--- src/rtl/serial_word_receiver_if.sv ---
// Serial-in / parallel-out handshake bundle for serial_word_receiver.
// The master side drives the serial stream and ParReady; the slave side is the receiver.
interface serial_word_receiver_if #(
  parameter int WORD_W = 8
);
  logic              SerIn;
  logic              SerInValid;
  logic              ParReady;
  logic [WORD_W-1:0] ParOut;
  logic              ParValid;

  modport master (output SerIn, SerInValid, ParReady, input ParOut, ParValid);
  modport slave  (input SerIn, SerInValid, ParReady, output ParOut, ParValid);
endinterface

--- src/rtl/serial_word_receiver.sv ---
// Deserializes valid bursts into WORD_W-bit words, buffers them in a fall-through FIFO,
// shows occupancy on a 7-segment digit and keeps sticky frame/overflow flags.
//
// state  | meaning
// S_IDLE | no burst in progress, bit counter is 0
// S_RECV | inside a valid burst, assembling words back-to-back
module serial_word_receiver #(
  parameter int WORD_W     = 8,
  parameter int FIFO_DEPTH = 4,
  parameter bit MSB_FIRST  = 1'b1
) (
  input  logic                 clk,
  input  logic                 rst,
  serial_word_receiver_if.slave bus,
  input  logic                 ClrErr,
  output logic [3:0]           FifoCount,
  output logic                 FrameErr,
  output logic                 Overflow,
  output logic [6:0]           SSD
);
  localparam int CNT_W = $clog2(WORD_W) + 1;
  localparam int PTR_W = $clog2(FIFO_DEPTH);

  typedef enum logic {S_IDLE, S_RECV} state_t;

  state_t            r_state, w_state_nxt;
  logic [CNT_W-1:0]  r_bit_cnt;
  logic [WORD_W-1:0] r_sr, w_sr_nxt;
  logic [WORD_W-1:0] r_mem [FIFO_DEPTH];
  logic [PTR_W-1:0]  r_wr_ptr, r_rd_ptr;
  logic [3:0]        r_count;
  logic              r_frame_err, r_overflow;
  logic              w_word_done, w_frame_err;
  logic              w_full, w_pop, w_push, w_ovf;

  always_ff @(posedge clk or negedge rst) begin
    if (!rst) r_state <= S_IDLE;
    else      r_state <= w_state_nxt;
  end

  always_comb begin
    w_state_nxt = r_state;
    case (r_state)
      S_IDLE:  if (bus.SerInValid)  w_state_nxt = S_RECV;
      S_RECV:  if (!bus.SerInValid) w_state_nxt = S_IDLE;
      default: w_state_nxt = S_IDLE;
    endcase
  end

  always_comb begin
    w_word_done = 1'b0;
    w_frame_err = 1'b0;
    case (r_state)
      S_RECV: begin
        w_word_done = bus.SerInValid && (r_bit_cnt == CNT_W'(WORD_W - 1));
        w_frame_err = !bus.SerInValid && (r_bit_cnt != '0);
      end
      default: ;
    endcase
  end

  // The completing bit is folded into the pushed word, so the FIFO writes w_sr_nxt.
  assign w_sr_nxt = MSB_FIRST ? {r_sr[WORD_W-2:0], bus.SerIn}
                              : {bus.SerIn, r_sr[WORD_W-1:1]};

  always_ff @(posedge clk or negedge rst) begin
    if (!rst) begin
      r_sr      <= '0;
      r_bit_cnt <= '0;
    end else if (bus.SerInValid) begin
      r_sr      <= w_sr_nxt;
      r_bit_cnt <= w_word_done ? '0 : r_bit_cnt + CNT_W'(1);
    end else begin
      r_bit_cnt <= '0;
    end
  end

  assign w_full = (r_count == 4'(FIFO_DEPTH));
  assign w_pop  = (r_count != 4'd0) && bus.ParReady;
  assign w_push = w_word_done && (!w_full || w_pop);
  assign w_ovf  = w_word_done && w_full && !w_pop;

  always_ff @(posedge clk or negedge rst) begin
    if (!rst) begin
      for (int i = 0; i < FIFO_DEPTH; i++) r_mem[i] <= '0;
      r_wr_ptr <= '0;
      r_rd_ptr <= '0;
      r_count  <= '0;
    end else begin
      if (w_push) begin
        r_mem[r_wr_ptr] <= w_sr_nxt;
        r_wr_ptr        <= r_wr_ptr + PTR_W'(1);
      end
      if (w_pop) r_rd_ptr <= r_rd_ptr + PTR_W'(1);
      case ({w_push, w_pop})
        2'b10:   r_count <= r_count + 4'd1;
        2'b01:   r_count <= r_count - 4'd1;
        default: r_count <= r_count;
      endcase
    end
  end

  // A fresh error outranks a simultaneous clear.
  always_ff @(posedge clk or negedge rst) begin
    if (!rst) begin
      r_frame_err <= 1'b0;
      r_overflow  <= 1'b0;
    end else begin
      if (w_frame_err) r_frame_err <= 1'b1;
      else if (ClrErr) r_frame_err <= 1'b0;
      if (w_ovf)       r_overflow  <= 1'b1;
      else if (ClrErr) r_overflow  <= 1'b0;
    end
  end

  assign bus.ParOut   = r_mem[r_rd_ptr];
  assign bus.ParValid = (r_count != 4'd0);
  assign FifoCount    = r_count;
  assign FrameErr     = r_frame_err;
  assign Overflow     = r_overflow;

  always_comb begin
    SSD = 7'b1111111;
    case (r_count)
      4'h0: SSD = 7'b1000000;
      4'h1: SSD = 7'b1111001;
      4'h2: SSD = 7'b0100100;
      4'h3: SSD = 7'b0110000;
      4'h4: SSD = 7'b0011001;
      4'h5: SSD = 7'b0010010;
      4'h6: SSD = 7'b0000010;
      4'h7: SSD = 7'b1111000;
      4'h8: SSD = 7'b0000000;
      4'h9: SSD = 7'b0010000;
      4'hA: SSD = 7'b0001000;
      4'hB: SSD = 7'b0000011;
      4'hC: SSD = 7'b1000110;
      4'hD: SSD = 7'b0100001;
      4'hE: SSD = 7'b0000110;
      4'hF: SSD = 7'b0001110;
      default: SSD = 7'b1111111;
    endcase
  end
endmodule

--- src/flat_wrapper.sv ---
// flat-port wrapper written by rule: the top's interface ports become plain ports
module serial_word_receiver_flat 
#(
  parameter int WORD_W     = 8,
  parameter int FIFO_DEPTH = 4,
  parameter bit MSB_FIRST  = 1'b1
)
  (clk, rst, ClrErr, FifoCount, FrameErr, Overflow, SSD, bus_SerIn, bus_SerInValid, bus_ParReady, bus_ParOut, bus_ParValid);
  serial_word_receiver_if #(.WORD_W(WORD_W)) bus_i ();
  input  logic clk;
  input  logic rst;
  input  logic ClrErr;
  output logic [3:0] FifoCount;
  output logic FrameErr;
  output logic Overflow;
  output logic [6:0] SSD;
  input wire logic [$bits(bus_i.SerIn)-1:0] bus_SerIn;
  input wire logic [$bits(bus_i.SerInValid)-1:0] bus_SerInValid;
  input wire logic [$bits(bus_i.ParReady)-1:0] bus_ParReady;
  output wire logic [$bits(bus_i.ParOut)-1:0] bus_ParOut;
  output wire logic [$bits(bus_i.ParValid)-1:0] bus_ParValid;
  assign bus_i.SerIn = bus_SerIn;
  assign bus_i.SerInValid = bus_SerInValid;
  assign bus_i.ParReady = bus_ParReady;
  assign bus_ParOut = bus_i.ParOut;
  assign bus_ParValid = bus_i.ParValid;
  serial_word_receiver #(.WORD_W(WORD_W), .FIFO_DEPTH(FIFO_DEPTH), .MSB_FIRST(MSB_FIRST)) u_core (.clk(clk), .rst(rst), .bus(bus_i), .ClrErr(ClrErr), .FifoCount(FifoCount), .FrameErr(FrameErr), .Overflow(Overflow), .SSD(SSD));
endmodule
--- config.mk ---
export PLATFORM = asap7
export DESIGN_NAME = serial_word_receiver_flat
export DESIGN_NICKNAME = d
export VERILOG_FILES = /design/src/rtl/serial_word_receiver_if.sv /design/src/rtl/serial_word_receiver.sv /design/src/flat_wrapper.sv
export SDC_FILE = /design/constraint.sdc
export NUM_CORES = 1
export LEC_CHECK = 0
export BUFFER_PORTS_ARGS = -buffer_cell BUFx2_ASAP7_75t_R
export CORE_MARGIN = 0.75
export CORE_UTILIZATION = 60
export CORNER = BC
export DETAILED_ROUTE_END_ITERATION = 7
export PLACE_DENSITY = 0.82
export SYNTH_ARGS = -nofsm -noshare
export SYNTH_HDL_FRONTEND = slang
export SYNTH_SLANG_ARGS = --single-unit
--- constraint.sdc ---
# times in ps, capacitances in fF
create_clock -name clk -period 310 [get_ports clk]
set_input_delay 15.5 -clock clk [delete_from_list [all_inputs] [get_ports clk]]
set_output_delay 15.5 -clock clk [all_outputs]
set_load 5 [all_outputs]
* Yosys cells after proc, flatten, opt, wreduce, memory -nomap -nowiden
Memory sizes are Yosys's and may differ from the RTL's.
Index checks and enable logic that the tools add are counted.
** Cells by class
- Equality and inequality tests :: 4
- Reductions and logical operators :: 16
- Bitwise gates (word level) :: 2
- Add/sub/neg operators :: 5
- Order comparisons :: 3
- Multiplexer cells :: 15
** Operators by type and width (count)
- 32-bit bitwise mux :: 1
- 8-bit two-way mux :: 3
- 8-bit binary-select mux with 2-bit select :: 1
- 8-bit demux with 2-bit select :: 1
- 4-bit by 1-bit adder with 4-bit output, second input constant :: 2
- 4-bit by 3-bit == test with 1-bit output, second input constant :: 2
- 4-bit two-way mux :: 2
- 4-bit one-hot mux with 2 select lines :: 1
- 4-bit nonzero test :: 2
- 1-bit logical AND :: 7
- 3-bit greater-or-equal comparator, second input constant :: 2
- 1-bit two-way mux :: 6
- 2-bit inverter with 3-bit output :: 2
- 2-bit nonzero test :: 3
- 2-bit by 1-bit adder with 2-bit output, second input constant :: 2
- 4-bit by 1-bit subtractor with 4-bit output, second input constant :: 1
- 1-bit logical NOT :: 3
- 3-bit by 1-bit < comparator with 1-bit output, second input constant :: 1
- 2-bit by 1-bit == test with 1-bit output, second input constant :: 1
- 2-bit == test, second input constant :: 1
- 1-bit logical OR :: 1
** Storage, ports and cells
- Bits of input ports :: 6
- ROM bits :: 112
- Register bits :: 54
- Memories :: 1
- Output and inout port bits :: 22
** Memories
- (no name shown) :: depth 16, width 7, rd ports 1, clocked after Yosys merged registers in 0, wr ports 0, RTL line serial_word_receiver.sv:124 : case (r_count)

* Logic depth before layout (Yosys ltp)
Gate-level depths: netlist of run 1.
- Depth in word-level cells :: 6
- Mapped depth :: 9
- Depth with buffers taken out :: 8

* Worst setup path after synthesis of run 1
OpenSTA, ideal clock, no wires.
- Path type :: register to register
- Start :: register u_core.r_bit_cnt[1]
- End :: register u_core.r_count[2] (netlist: u_core.FifoCount[2])
- Path slack :: 86.0 ps
- Cell stages (with the launch flop) :: 9
- Clock period less this slack :: 224.0 ps
- Data arrival time :: 208.8 ps
- Path through :: DFFASRHQNx1 -> OR3x1 -> OR4x2 -> NAND2x2 -> INVx4 -> FAx1 -> NOR2x1 -> AO32x1 -> XNOR2x1
** Between the ends
- Cells in the longest elaborated chain, start to end :: 6
** Ends and longest elaborated chain
- start, declared :: RTL line serial_word_receiver.sv:27 : logic [CNT_W-1:0] r_bit_cnt;
- start signal, assigned :: RTL line serial_word_receiver.sv:72 : r_bit_cnt <= w_word_done ? '0 : r_bit_cnt + CNT_W'(1);
- 4-bit by 3-bit == test with 1-bit output (*) :: RTL line serial_word_receiver.sv:55 : w_word_done = bus.SerInValid && (r_bit_cnt == CNT_W'(WORD_W - 1));
- 1-bit logical AND (*) :: RTL line serial_word_receiver.sv:55
- 1-bit two-way mux (*) :: RTL line serial_word_receiver.sv:53 : case (r_state)
- 1-bit logical AND (*) :: RTL line serial_word_receiver.sv:80 : assign w_push = w_word_done && (!w_full || w_pop);
- 2-bit by 1-bit == test with 1-bit output or 2-bit == test (tied branches) :: RTL line serial_word_receiver.sv:95 : case ({w_push, w_pop})
- 4-bit one-hot mux with 2 select lines or 2-bit nonzero test (tied branches)
- end signal, assigned :: RTL line serial_word_receiver.sv:96 : 2'b10: r_count <= r_count + 4'd1;
- end signal, assigned :: RTL line serial_word_receiver.sv:97 : 2'b01: r_count <= r_count - 4'd1;
- end signal, assigned :: RTL line serial_word_receiver.sv:98 : default: r_count <= r_count;
- end, declared :: RTL line serial_word_receiver.sv:31 : logic [3:0] r_count;
Mark *: on every way between the ends. The rest lies on a longest branch, timed or not.
A chain may end at the register's enable or synchronous reset.

* Final worst setup path of run 1
- Start :: register u_core.r_count[1] (netlist: u_core.FifoCount[1])
- End :: register u_core.r_mem[4] (netlist bit)
** Between the ends
- Cells in the longest elaborated chain, start to end :: 4
** Ends and longest elaborated chain
- 4-bit by 3-bit == test with 1-bit output or 4-bit nonzero test (tied branches) :: RTL line serial_word_receiver.sv:78, serial_word_receiver.sv:79
- 1-bit logical NOT or 1-bit logical AND (tied branches) :: RTL line serial_word_receiver.sv:80, serial_word_receiver.sv:79
- 1-bit logical OR (*) :: RTL line serial_word_receiver.sv:80
- 1-bit logical AND (*) :: RTL line serial_word_receiver.sv:80
- end signal, assigned by index :: RTL line serial_word_receiver.sv:91 : r_mem[r_wr_ptr] <= w_sr_nxt;
- end, declared :: RTL line serial_word_receiver.sv:29 : logic [WORD_W-1:0] r_mem [FIFO_DEPTH];
Marked as above.

==> flow_metrics.env, run 1 <==
export IMPL_grt_setup_unrepaired="false"
export IMPL_fin_setup_tns_ps=0
export IMPL_power_density_nw_per_um2=18800
export IMPL_synth_seq_cells=54
export IMPL_dieArea_um2=99.8
export IMPL_vias=2823
export IMPL_ys_seq_area_share_pct=47.3
export IMPL_p_leak_uw=0.0257
export IMPL_finalNetCount=386
export IMPL_htreeDepth=2
export IMPL_start_util_pct=61.0
export IMPL_core_area_um2=71.0
export IMPL_fin_worst_skew_ps=4.69
export IMPL_cts_tree="done"
export IMPL_grt_max_degree=55
export IMPL_netlist_area_um2=43.3
export IMPL_grt_usage_pct=9.50
export IMPL_dp_hpwl_um=527
export IMPL_post_route_min_period_ps=254
export IMPL_n_antenna_cell=0
export IMPL_path_class="reg -> reg"
export IMPL_io_pins=28
export IMPL_irDropWorstVdd_mv=5.00
export IMPL_synth_area_per_cell_um2=0.145
export IMPL_wire_per_inst_um=1.65
export IMPL_cts_buffers=5
export IMPL_status="completed"
export IMPL_pwr_share_comb_pct=57.9
export IMPL_worst_setup_path_start_kind="flip-flop"
export IMPL_die_y_um=9.99
export IMPL_p_seq_share_pct=29.4
export IMPL_drt_initial_drc_count=53
export IMPL_clkSlewWorstSetupHoldPaths_ps=34
export IMPL_async_flop_share_pct=100
export IMPL_ys_warn_count=1
export IMPL_post_cts_resize_count=0
export IMPL_place_area_um2=47.8
export IMPL_critPathMaxFanout=17
export IMPL_m3_length_um=390
export IMPL_p_int_uw=503
export IMPL_grt_pass1_wl_mm=1.21
export IMPL_setup_viol=0
export IMPL_clock_path_buffers=2
export IMPL_cts_root_buf="BUFx2"
export IMPL_worstPathRequired_ps=339
export IMPL_tightest_slew_ps=174
export IMPL_ys_flop_type="DFFASRHQNx1"
export IMPL_final_cell_mix="54 x DFFASRHQNx1, 54 x TIEHIx1, 42 x BUFx2"
export IMPL_fmax_mhz=3940
export IMPL_syn_inst=299
export IMPL_via_per_inst=6.40
export IMPL_power_share_clock_pct=12.7
export IMPL_cap_violations=0
export IMPL_area_growth_pct=13.5
export IMPL_die_x_um=9.99
export IMPL_hold_violations=0
export IMPL_port_buffers=27
export IMPL_first_global_vias=2636
export IMPL_drt_first_pass_iters=4
export IMPL_min_path_type="in -> reg"
export IMPL_drive_gt1_share_pct=31.7
export IMPL_p_sw_share_pct=45.4
export IMPL_slew_violations=0
export IMPL_clock_latency_ps=43
export IMPL_place_congestion=0.556
export IMPL_stdcell_count=441
export IMPL_relSlewSlack_pct=45.6
export IMPL_p_switching_uw=419
export IMPL_cts_sinks=54
export IMPL_ant_nets=0
export IMPL_wl_m2_um=267
export IMPL_cp_end_kind="flip-flop"
export IMPL_arrival_ps=283
export IMPL_dp_cells=424
export IMPL_drc=0
export IMPL_grt_overflow=0
export IMPL_power_uw=922
export IMPL_num_rows=31
export IMPL_netlist_cell_type_count=34
export IMPL_totalWireLength_um=727
export IMPL_m4WireLength_um=55
export IMPL_finalCritPeriodShare_pct=81.8
export IMPL_fin_area_um2=49.1
critical path, stage by stage, from the launching register on:
cell,delay [ps]
DFFASRHQNx1,72
INVx2,27
OR4x2,45
AND4x1,53
NAND2x1,20
OA21x2,18
power groups by stage:
stage / Clock, µW / Sequential (µW) / Combinational, µW
floorplan: 0 / 256 / 460
global placement: 0 / 277 / 529
detailed placement: 0 / 278 / 532
CTS: 119 / 271 / 535
global route: 126 / 274 / 554
finish: 117 / 271 / 534
stage by stage:
stage	hold WS (ps)	setup slack (ps)	utilization [%]
2_1_floorplan	-1.40	86.0	-
3_3_place_gp	25.6	70.6	67.4
3_5_place_dp	24.6	65.4	67.4
4_1_cts	0.00876	59.9	69.0
5_1_grt	2.46	48.2	69.2
6_report	4.81	56.3	69.2
cells in the mapped netlist, drive strengths merged, types with 3 or more instances:
| master | number | area (µm²) |
|---|---|---|
| OA21 | 18 | 1.84 |
| AOI21 | 21 | 2.45 |
| AND2 | 28 | 2.45 |
| DFFASRHQN | 54 | 20.5 |
| AO21 | 28 | 2.45 |
| OR4 | 3 | 0.335 |
| NOR2 | 18 | 1.57 |
| XNOR2 | 5 | 0.816 |
| AO32 | 4 | 0.467 |
| OAI21 | 3 | 0.350 |
| NAND2 | 29 | 2.65 |
| OA211 | 10 | 1.17 |
| AND4 | 6 | 0.642 |
| OR3 | 7 | 0.612 |
| INV | 31 | 1.43 |
| BUF | 20 | 1.84 |
| AND3 | 5 | 0.452 |
worst paths after layout:
| check | startpoint | to | slack, ps | cells past startpoint |
|---|---|---|---|---|
| worst max register to register | u_core.FifoCount[1] | u_core.r_mem[4] | 56 | 5 |
| max in group asynchronous | rst | u_core.FifoCount[2] | 259 | 2 |
| worst min-delay path | bus_SerInValid | u_core.r_bit_cnt[2] | 5 | 3 |
| worst max-delay path | u_core.FifoCount[1] | u_core.r_mem[4] | 56 | 5 |
| min in group asynchronous | rst | u_core.r_mem[14] | 12 | 2 |
| worst min register to register | u_core.r_mem[12] | u_core.r_mem[12] | 41 | 1 |
state kept, by name, summed over array words and instances (netlist names):
| register | cells |
|---|---|
| u_core.r_state | 1 |
| u_core.r_mem | 32 |
| u_core.r_bit_cnt | 4 |
| u_core.r_rd_ptr | 2 |
| u_core.r_wr_ptr | 2 |
| u_core.Overflow | 1 |
| u_core.FrameErr | 1 |
| u_core.FifoCount | 4 |
| u_core.r_sr | 7 |
logic make-up after synthesis:
family / Yosys count / share of synthesized area (%)
other: 1 / 0.101
and+or+nand+nor: 97 / 20.5
buffers and inverters: 51 / 7.55
adders and majority gates: 2 / 0.775
AOI/OAI and AO/OA: 87 / 21.1
xor gates and xnor gates: 7 / 2.63
DFF: 54 / 47.3
layout make-up:
| class | instances | area (µm²) |
|---|---|---|
| Fill cell | 388 | 21.8 |
| Sequential cell | 54 | 20.5 |
| Multi-Input combinational cell | 193 | 19.5 |
| Timing Repair Buffer | 40 | 2.96 |
| Tie cell | 54 | 2.36 |
| Tap cell | 62 | 1.81 |
| Inverter | 31 | 1.43 |
| Clock buffer | 6 | 0.539 |
| Clock inverter | 1 | 0.0729 |
layer usage:
metal  GRT usage (%)  vias up  part of all wire (%)
M2              22.0     1587                    37
M3              19.7      131                    54
M1                 -     1086                     -
M4              2.39       19                   7.6
M7                 0        -                     0
M5              2.15        0                   1.9
M6                 0        0                     0
repair_timing:
| item | in CTS | in global routing |
|---|---|---|
| endpoints found under the hold margin | 12 | 5 |
| setup buffers | 0 | 0 |
| hold buffers | 8 | 2 |
| setup endpoints to repair | 0 | 0 |
No activity file was read; power rests on OpenSTA's default activity.
==> run 2: changes to the inputs <==
--- a/config.mk
+++ b/config.mk
@@ -7,10 +7,10 @@
 export LEC_CHECK = 0
 export BUFFER_PORTS_ARGS = -buffer_cell BUFx2_ASAP7_75t_R
 export CORE_MARGIN = 0.75
-export CORE_UTILIZATION = 60
+export CORE_UTILIZATION = 54
 export CORNER = BC
 export DETAILED_ROUTE_END_ITERATION = 7
-export PLACE_DENSITY = 0.82
+export PLACE_DENSITY = 0.78
 export SYNTH_ARGS = -nofsm -noshare
 export SYNTH_HDL_FRONTEND = slang
 export SYNTH_SLANG_ARGS = --single-unit
==> constraint.sdc (replaced) <==
# times in ps, capacitances in fF
create_clock -name clk -period 230 [get_ports clk]
set_input_delay 11.5 -clock clk [delete_from_list [all_inputs] [get_ports clk]]
set_output_delay 11.5 -clock clk [all_outputs]
set_load 5 [all_outputs]
==> flow_metrics.env, run 2 (synthesis results as in run 1) <==
export IMPL_clkSlewWorstSetupHoldPaths_ps=36
export IMPL_clock_latency_ps=43
export IMPL_wire_per_inst_um=1.63
export IMPL_dp_cells=437
export IMPL_m3_length_um=399
export IMPL_vias=2943
export IMPL_hold_violations=0
export IMPL_worst_path_buf_inv=1
export IMPL_power_density_nw_per_um2=25900
export IMPL_drc=0
export IMPL_fin_setup_tns_ps=0
export IMPL_setup_viol=0
export IMPL_first_global_vias=2718
export IMPL_cts_tree="done"
export IMPL_grt_usage_pct=8.60
export IMPL_place_congestion=0.562
export IMPL_grt_max_degree=55
export IMPL_die_x_um=10.5
export IMPL_wl_m2_um=274
export IMPL_min_path_type="in -> reg"
export IMPL_arrival_ps=254
export IMPL_final_cell_mix="54 x DFFASRHQNx1, 54 x TIEHIx1, 42 x BUFx2, 28 x AND2x2, 28 x AO21x1"
export IMPL_start_util_pct=56.2
export IMPL_drt_initial_drc_count=77
export IMPL_clock_path_buffers=2
export IMPL_status="completed"
export IMPL_cts_sinks=54
export IMPL_cts_buffers=5
export IMPL_dieArea_um2=109
export IMPL_drive_gt1_share_pct=34.6
export IMPL_reg_top3="u_core.r_mem: 32 flops, u_core.r_sr: 7 flops"
export IMPL_cts_root_buf="BUFx2"
export IMPL_worst_setup_path_start_kind="flip-flop"
export IMPL_worstPathRequired_ps=260
export IMPL_irDropWorstVdd_mv=7.50
export IMPL_finalCritPeriodShare_pct=97.3
export IMPL_slowest_delay_ps=49
export IMPL_n_antenna_cell=0
export IMPL_m4WireLength_um=57
export IMPL_post_route_min_period_ps=224
export IMPL_largest_reg_flops=32
export IMPL_die_y_um=10.5
export IMPL_crit_slowest_cell="DFFASRHQNx1"
export IMPL_crit_family="simple AND/OR/NAND/NOR gates"
export IMPL_via_per_inst=6.44
export IMPL_regMostFlops="u_core.r_mem"
export IMPL_relSlewSlack_pct=46.2
export IMPL_dp_hpwl_um=526
export IMPL_tightest_slew_ps=172
export IMPL_ant_nets=0
export IMPL_finalNetCount=399
export IMPL_cp_end_kind="flip-flop"
export IMPL_core_area_um2=77.0
export IMPL_totalWireLength_um=747
export IMPL_slew_violations=0
export IMPL_io_pins=28
export IMPL_fin_worst_skew_ps=4.59
export IMPL_grt_overflow=0
export IMPL_stdcell_count=457
export IMPL_cap_violations=0
export IMPL_path_class="reg -> reg"
export IMPL_fmax_mhz=4470
export IMPL_drt_first_pass_iters=2
export IMPL_critPathMaxFanout=3
export IMPL_htreeDepth=2
export IMPL_port_buffers=27
export IMPL_area_growth_pct=16.9
export IMPL_num_rows=32
export IMPL_worstPathCellList="OR3x1 > OR4x2 > NAND2x2 > INVx4 > FAx1 > NOR2x1 > AO32x1 > XNOR2x1"
export IMPL_grt_pass1_wl_mm=1.23
export IMPL_grt_setup_unrepaired="false"
export IMPL_p_leak_uw=0.0272
## run 2: cell types whose count changed in the layout (fill, tap and decap cells not counted), sizes merged
| cell | change |
|---|---|
| INV | +1 |
| BUF | +13 |
## run 2: stage by stage
| step | total power, µW | worst slack (ps) | utilization, % | area [µm²] | hold slack (ps) |
|---|---|---|---|---|---|
| 3_5_place_dp | 1110 | 14.2 | 63.4 | 48.8 | 20.4 |
| 4_1_cts | 1310 | 0.594 | 65.5 | 50.4 | 0.280 |
| 2_1_floorplan | 965 | 6.02 | - | 45.6 | -5.40 |
| 6_report | 1310 | 6.12 | 65.7 | 50.6 | 2.07 |
| 3_3_place_gp | 1110 | 19.6 | 63.4 | 48.8 | 20.7 |
| 5_1_grt | 1350 | 1.23 | 65.7 | 50.6 | 1.88 |
## run 2: power by group
part | total (µW) | switching, µW | internal (µW)
Clock | 184 | 118 | 66.6
Combinational | 781 | 436 | 346
Sequential | 342 | 31.5 | 311
Total | 1310 | 585 | 723
## run 2: final cells by class
class	instances	area (µm²)
clock buffers	6	0.598
clock inverters	2	0.175
fillers	402	26.4
inverters	31	1.46
multi-input cells	193	19.5
flip-flops and latches	54	20.5
well taps	64	1.87
tie cells	54	2.36
repair buffers	53	4.16
## run 2: layer usage
| layer | vias up | track usage (%) | share of wire (%) |
|---|---|---|---|
| M1 | 1114 | - | - |
| M2 | 1646 | 18.7 | 37 |
| M3 | 160 | 19.0 | 53 |
| M4 | 23 | 1.73 | 7.6 |
| M5 | 0 | 2.22 | 2.1 |
| M6 | 0 | 0 | 0 |
| M7 | - | 0 | 0 |
## run 2: path summary, 6_finish.rpt
check,from,to,slack (ps),depth (start not counted)
max,u_core.r_bit_cnt[2],u_core.FifoCount[2],6,8
min,bus_SerInValid,u_core.r_state,2,3
max reg2reg,u_core.r_bit_cnt[2],u_core.FifoCount[2],6,8
min reg2reg,u_core.r_mem[12],u_core.r_mem[12],42,1
max in group asynchronous,rst,u_core.r_bit_cnt[3],186,2
min in group asynchronous,rst,u_core.r_mem[25],7,2
## run 2: what timing repair did
action / 4_1_cts / 5_1_grt
hold endpoints to repair: 19 / 1
resized for setup: 3 / 1
setup buffers: 1 / 1
endpoints found under the setup margin: 3 / 3
pin swaps: 0 / 0
hold buffers: 9 / 1
## run 2: worst register-to-register path, stage delays in order, from the launching register on
cell	delay (ps)
DFFASRHQNx1	49
OR3x1	27
OR4x2	39
NAND2x2	16
INVx4	7
FAx1	20
NOR2x1	13
AO32x1	28
XNOR2x1	10
==> run 3: changes to the inputs <==
==> constraint.sdc (replaced) <==
# times in ps, capacitances in fF
create_clock -name clk -period 230 [get_ports clk]
set_input_delay 23 -clock clk [delete_from_list [all_inputs] [get_ports clk]]
set_output_delay 23 -clock clk [all_outputs]
set_load 5 [all_outputs]
==> flow_metrics.env, run 3 (synthesis results as in run 1) <==
export IMPL_arrival_ps=205
export IMPL_hold_violations=0
export IMPL_grt_max_degree=55
export IMPL_holdPathStages=3
export IMPL_p_leak_uw=0.0273
export IMPL_min_from="bus_ParReady"
export IMPL_reg_top3="u_core.r_mem: 32 flops, u_core.r_sr: 7 flops"
export IMPL_setup_viol=0
export IMPL_area_growth_pct=16.9
export IMPL_fin_ws_ps=1.74
export IMPL_r2r_cells=8
export IMPL_cts_buffers=5
export IMPL_post_route_min_period_ps=228
export IMPL_irDropWorstVdd_mv=6.66
export IMPL_slew_violations=0
export IMPL_critPathMaxFanout=9
export IMPL_cp_end_kind="primary output"
export IMPL_n_antenna_cell=0
export IMPL_fmax_mhz=4380
export IMPL_drive_gt1_share_pct=34.6
export IMPL_die_x_um=10.5
export IMPL_r2r_slack_ps=8
export IMPL_dieArea_um2=109
export IMPL_fin_worst_skew_ps=4.88
export IMPL_clock_path_buffers=2
export IMPL_final_cell_mix="54 x DFFASRHQNx1, 54 x TIEHIx1, 35 x BUFx2, 28 x AND2x2, 28 x AO21x1"
export IMPL_htreeDepth=2
export IMPL_worstPathRequired_ps=207
export IMPL_fin_setup_tns_ps=0
export IMPL_worst_setup_path_start_kind="flip-flop"
export IMPL_num_rows=32
export IMPL_port_buffers=27
export IMPL_fin_area_um2=50.6
export IMPL_core_area_um2=77.0
export IMPL_status="completed"
export IMPL_die_y_um=10.5
export IMPL_power_density_nw_per_um2=25800
export IMPL_clkSlewWorstSetupHoldPaths_ps=35
export IMPL_path_class="reg -> out"
export IMPL_dp_slack_ps=14.4
export IMPL_r2r_end="u_core.FifoCount[2]"
export IMPL_min_to="u_core.Overflow"
export IMPL_grt_pass1_wl_mm=1.19
export IMPL_grt_usage_pct=8.33
export IMPL_largest_reg_flops=32
export IMPL_reg2reg_from="u_core.r_bit_cnt[2]"
export IMPL_drt_initial_drc_count=46
export IMPL_dp_hpwl_um=521
export IMPL_via_per_inst=6.33
export IMPL_grt_setup_unrepaired="true"
export IMPL_start_util_pct=56.2
export IMPL_relSlewSlack_pct=42.0
export IMPL_vias=2894
export IMPL_cts_root_buf="BUFx2"
export IMPL_drt_first_pass_iters=3
export IMPL_cts_sinks=54
export IMPL_totalWireLength_um=735
export IMPL_wire_per_inst_um=1.61
export IMPL_tightest_slew_ps=186
export IMPL_io_pins=28
export IMPL_clock_latency_ps=43
export IMPL_cap_violations=0
export IMPL_finalNetCount=399
export IMPL_cts_tree="done"
export IMPL_min_path_type="in -> reg"
export IMPL_first_global_vias=2504
export IMPL_grt_overflow=0
export IMPL_drc=0
export IMPL_finalCritPeriodShare_pct=99.2
export IMPL_ant_nets=0
export IMPL_place_area_um2=48.9
export IMPL_regMostFlops="u_core.r_mem"
export IMPL_place_congestion=0.555
run 3: per-layer routing:
| metal | wire (µm) | GRT usage (%) | part of all wire [%] | vias to the layer above |
|---|---|---|---|---|
| M1 | - | - | - | 1113 |
| M2 | 284 | 19.7 | 39 | 1636 |
| M3 | 384 | 17.3 | 52 | 127 |
| M4 | 51 | 1.76 | 6.9 | 18 |
| M5 | 14 | 1.91 | 1.9 | 0 |
| M6 | 0 | 0 | 0 | 0 |
| M7 | 0 | 0 | 0 | - |
run 3: how the worst max path moves through the flow:
stage                                     end                start  cells past startpoint  slack (ps)
after floorplan           u_core.FifoCount[2]  u_core.r_bit_cnt[1]                      8           6
after global placement    u_core.FifoCount[2]  u_core.r_bit_cnt[0]                      8          20
after detailed placement  u_core.FifoCount[2]  u_core.r_bit_cnt[2]                      8          14
after CTS                              SSD[0]  u_core.FifoCount[0]                      6        0.08
after global routing                   SSD[0]  u_core.FifoCount[2]                      6          -4
final                                  SSD[0]  u_core.FifoCount[2]                      6           2
run 3: worst max-delay path, stage by stage, from the launching register on:
cell and delay (ps):
DFFASRHQNx1 52, BUFx6f 20, XOR2x2 21, AND2x2 14, AO21x1 15, AO32x1 21, BUFx3 17
run 3: where the power goes:
group          switching, µW  internal [µW]  total, µW
sequential              33.3            311        344
clock                    115           41.2        156
combinational            438            369        807
run 3: metrics by stage:
step                      utilization [%]  instances  hold slack (ps)  total power, µW
after floorplan                         -        352             6.10              965
after global placement               63.5        438             32.2             1110
after detailed placement             63.5        438             32.1             1110
after CTS                            65.1        453             3.69             1280
after global routing                 65.7        457             3.74             1350
final                                65.7        457             5.28             1310
run 3: area by class of cell:
type                    count  area [µm²]
multi-input cells         193        19.5
well taps                  64        1.87
inverters                  31        1.46
fillers                   414        26.4
flip-flops and latches     54        20.5
repair buffers             53        4.36
tie cells                  54        2.36
clock buffers               6       0.437
clock inverters             2       0.160
run 3: timing repair:
item	4_1_cts	5_1_grt
setup buffers	3	4
hold endpoints to repair	8	0
hold buffers	4	0
resized for setup	4	6
setup endpoints to repair	6	12
pin swaps	0	0
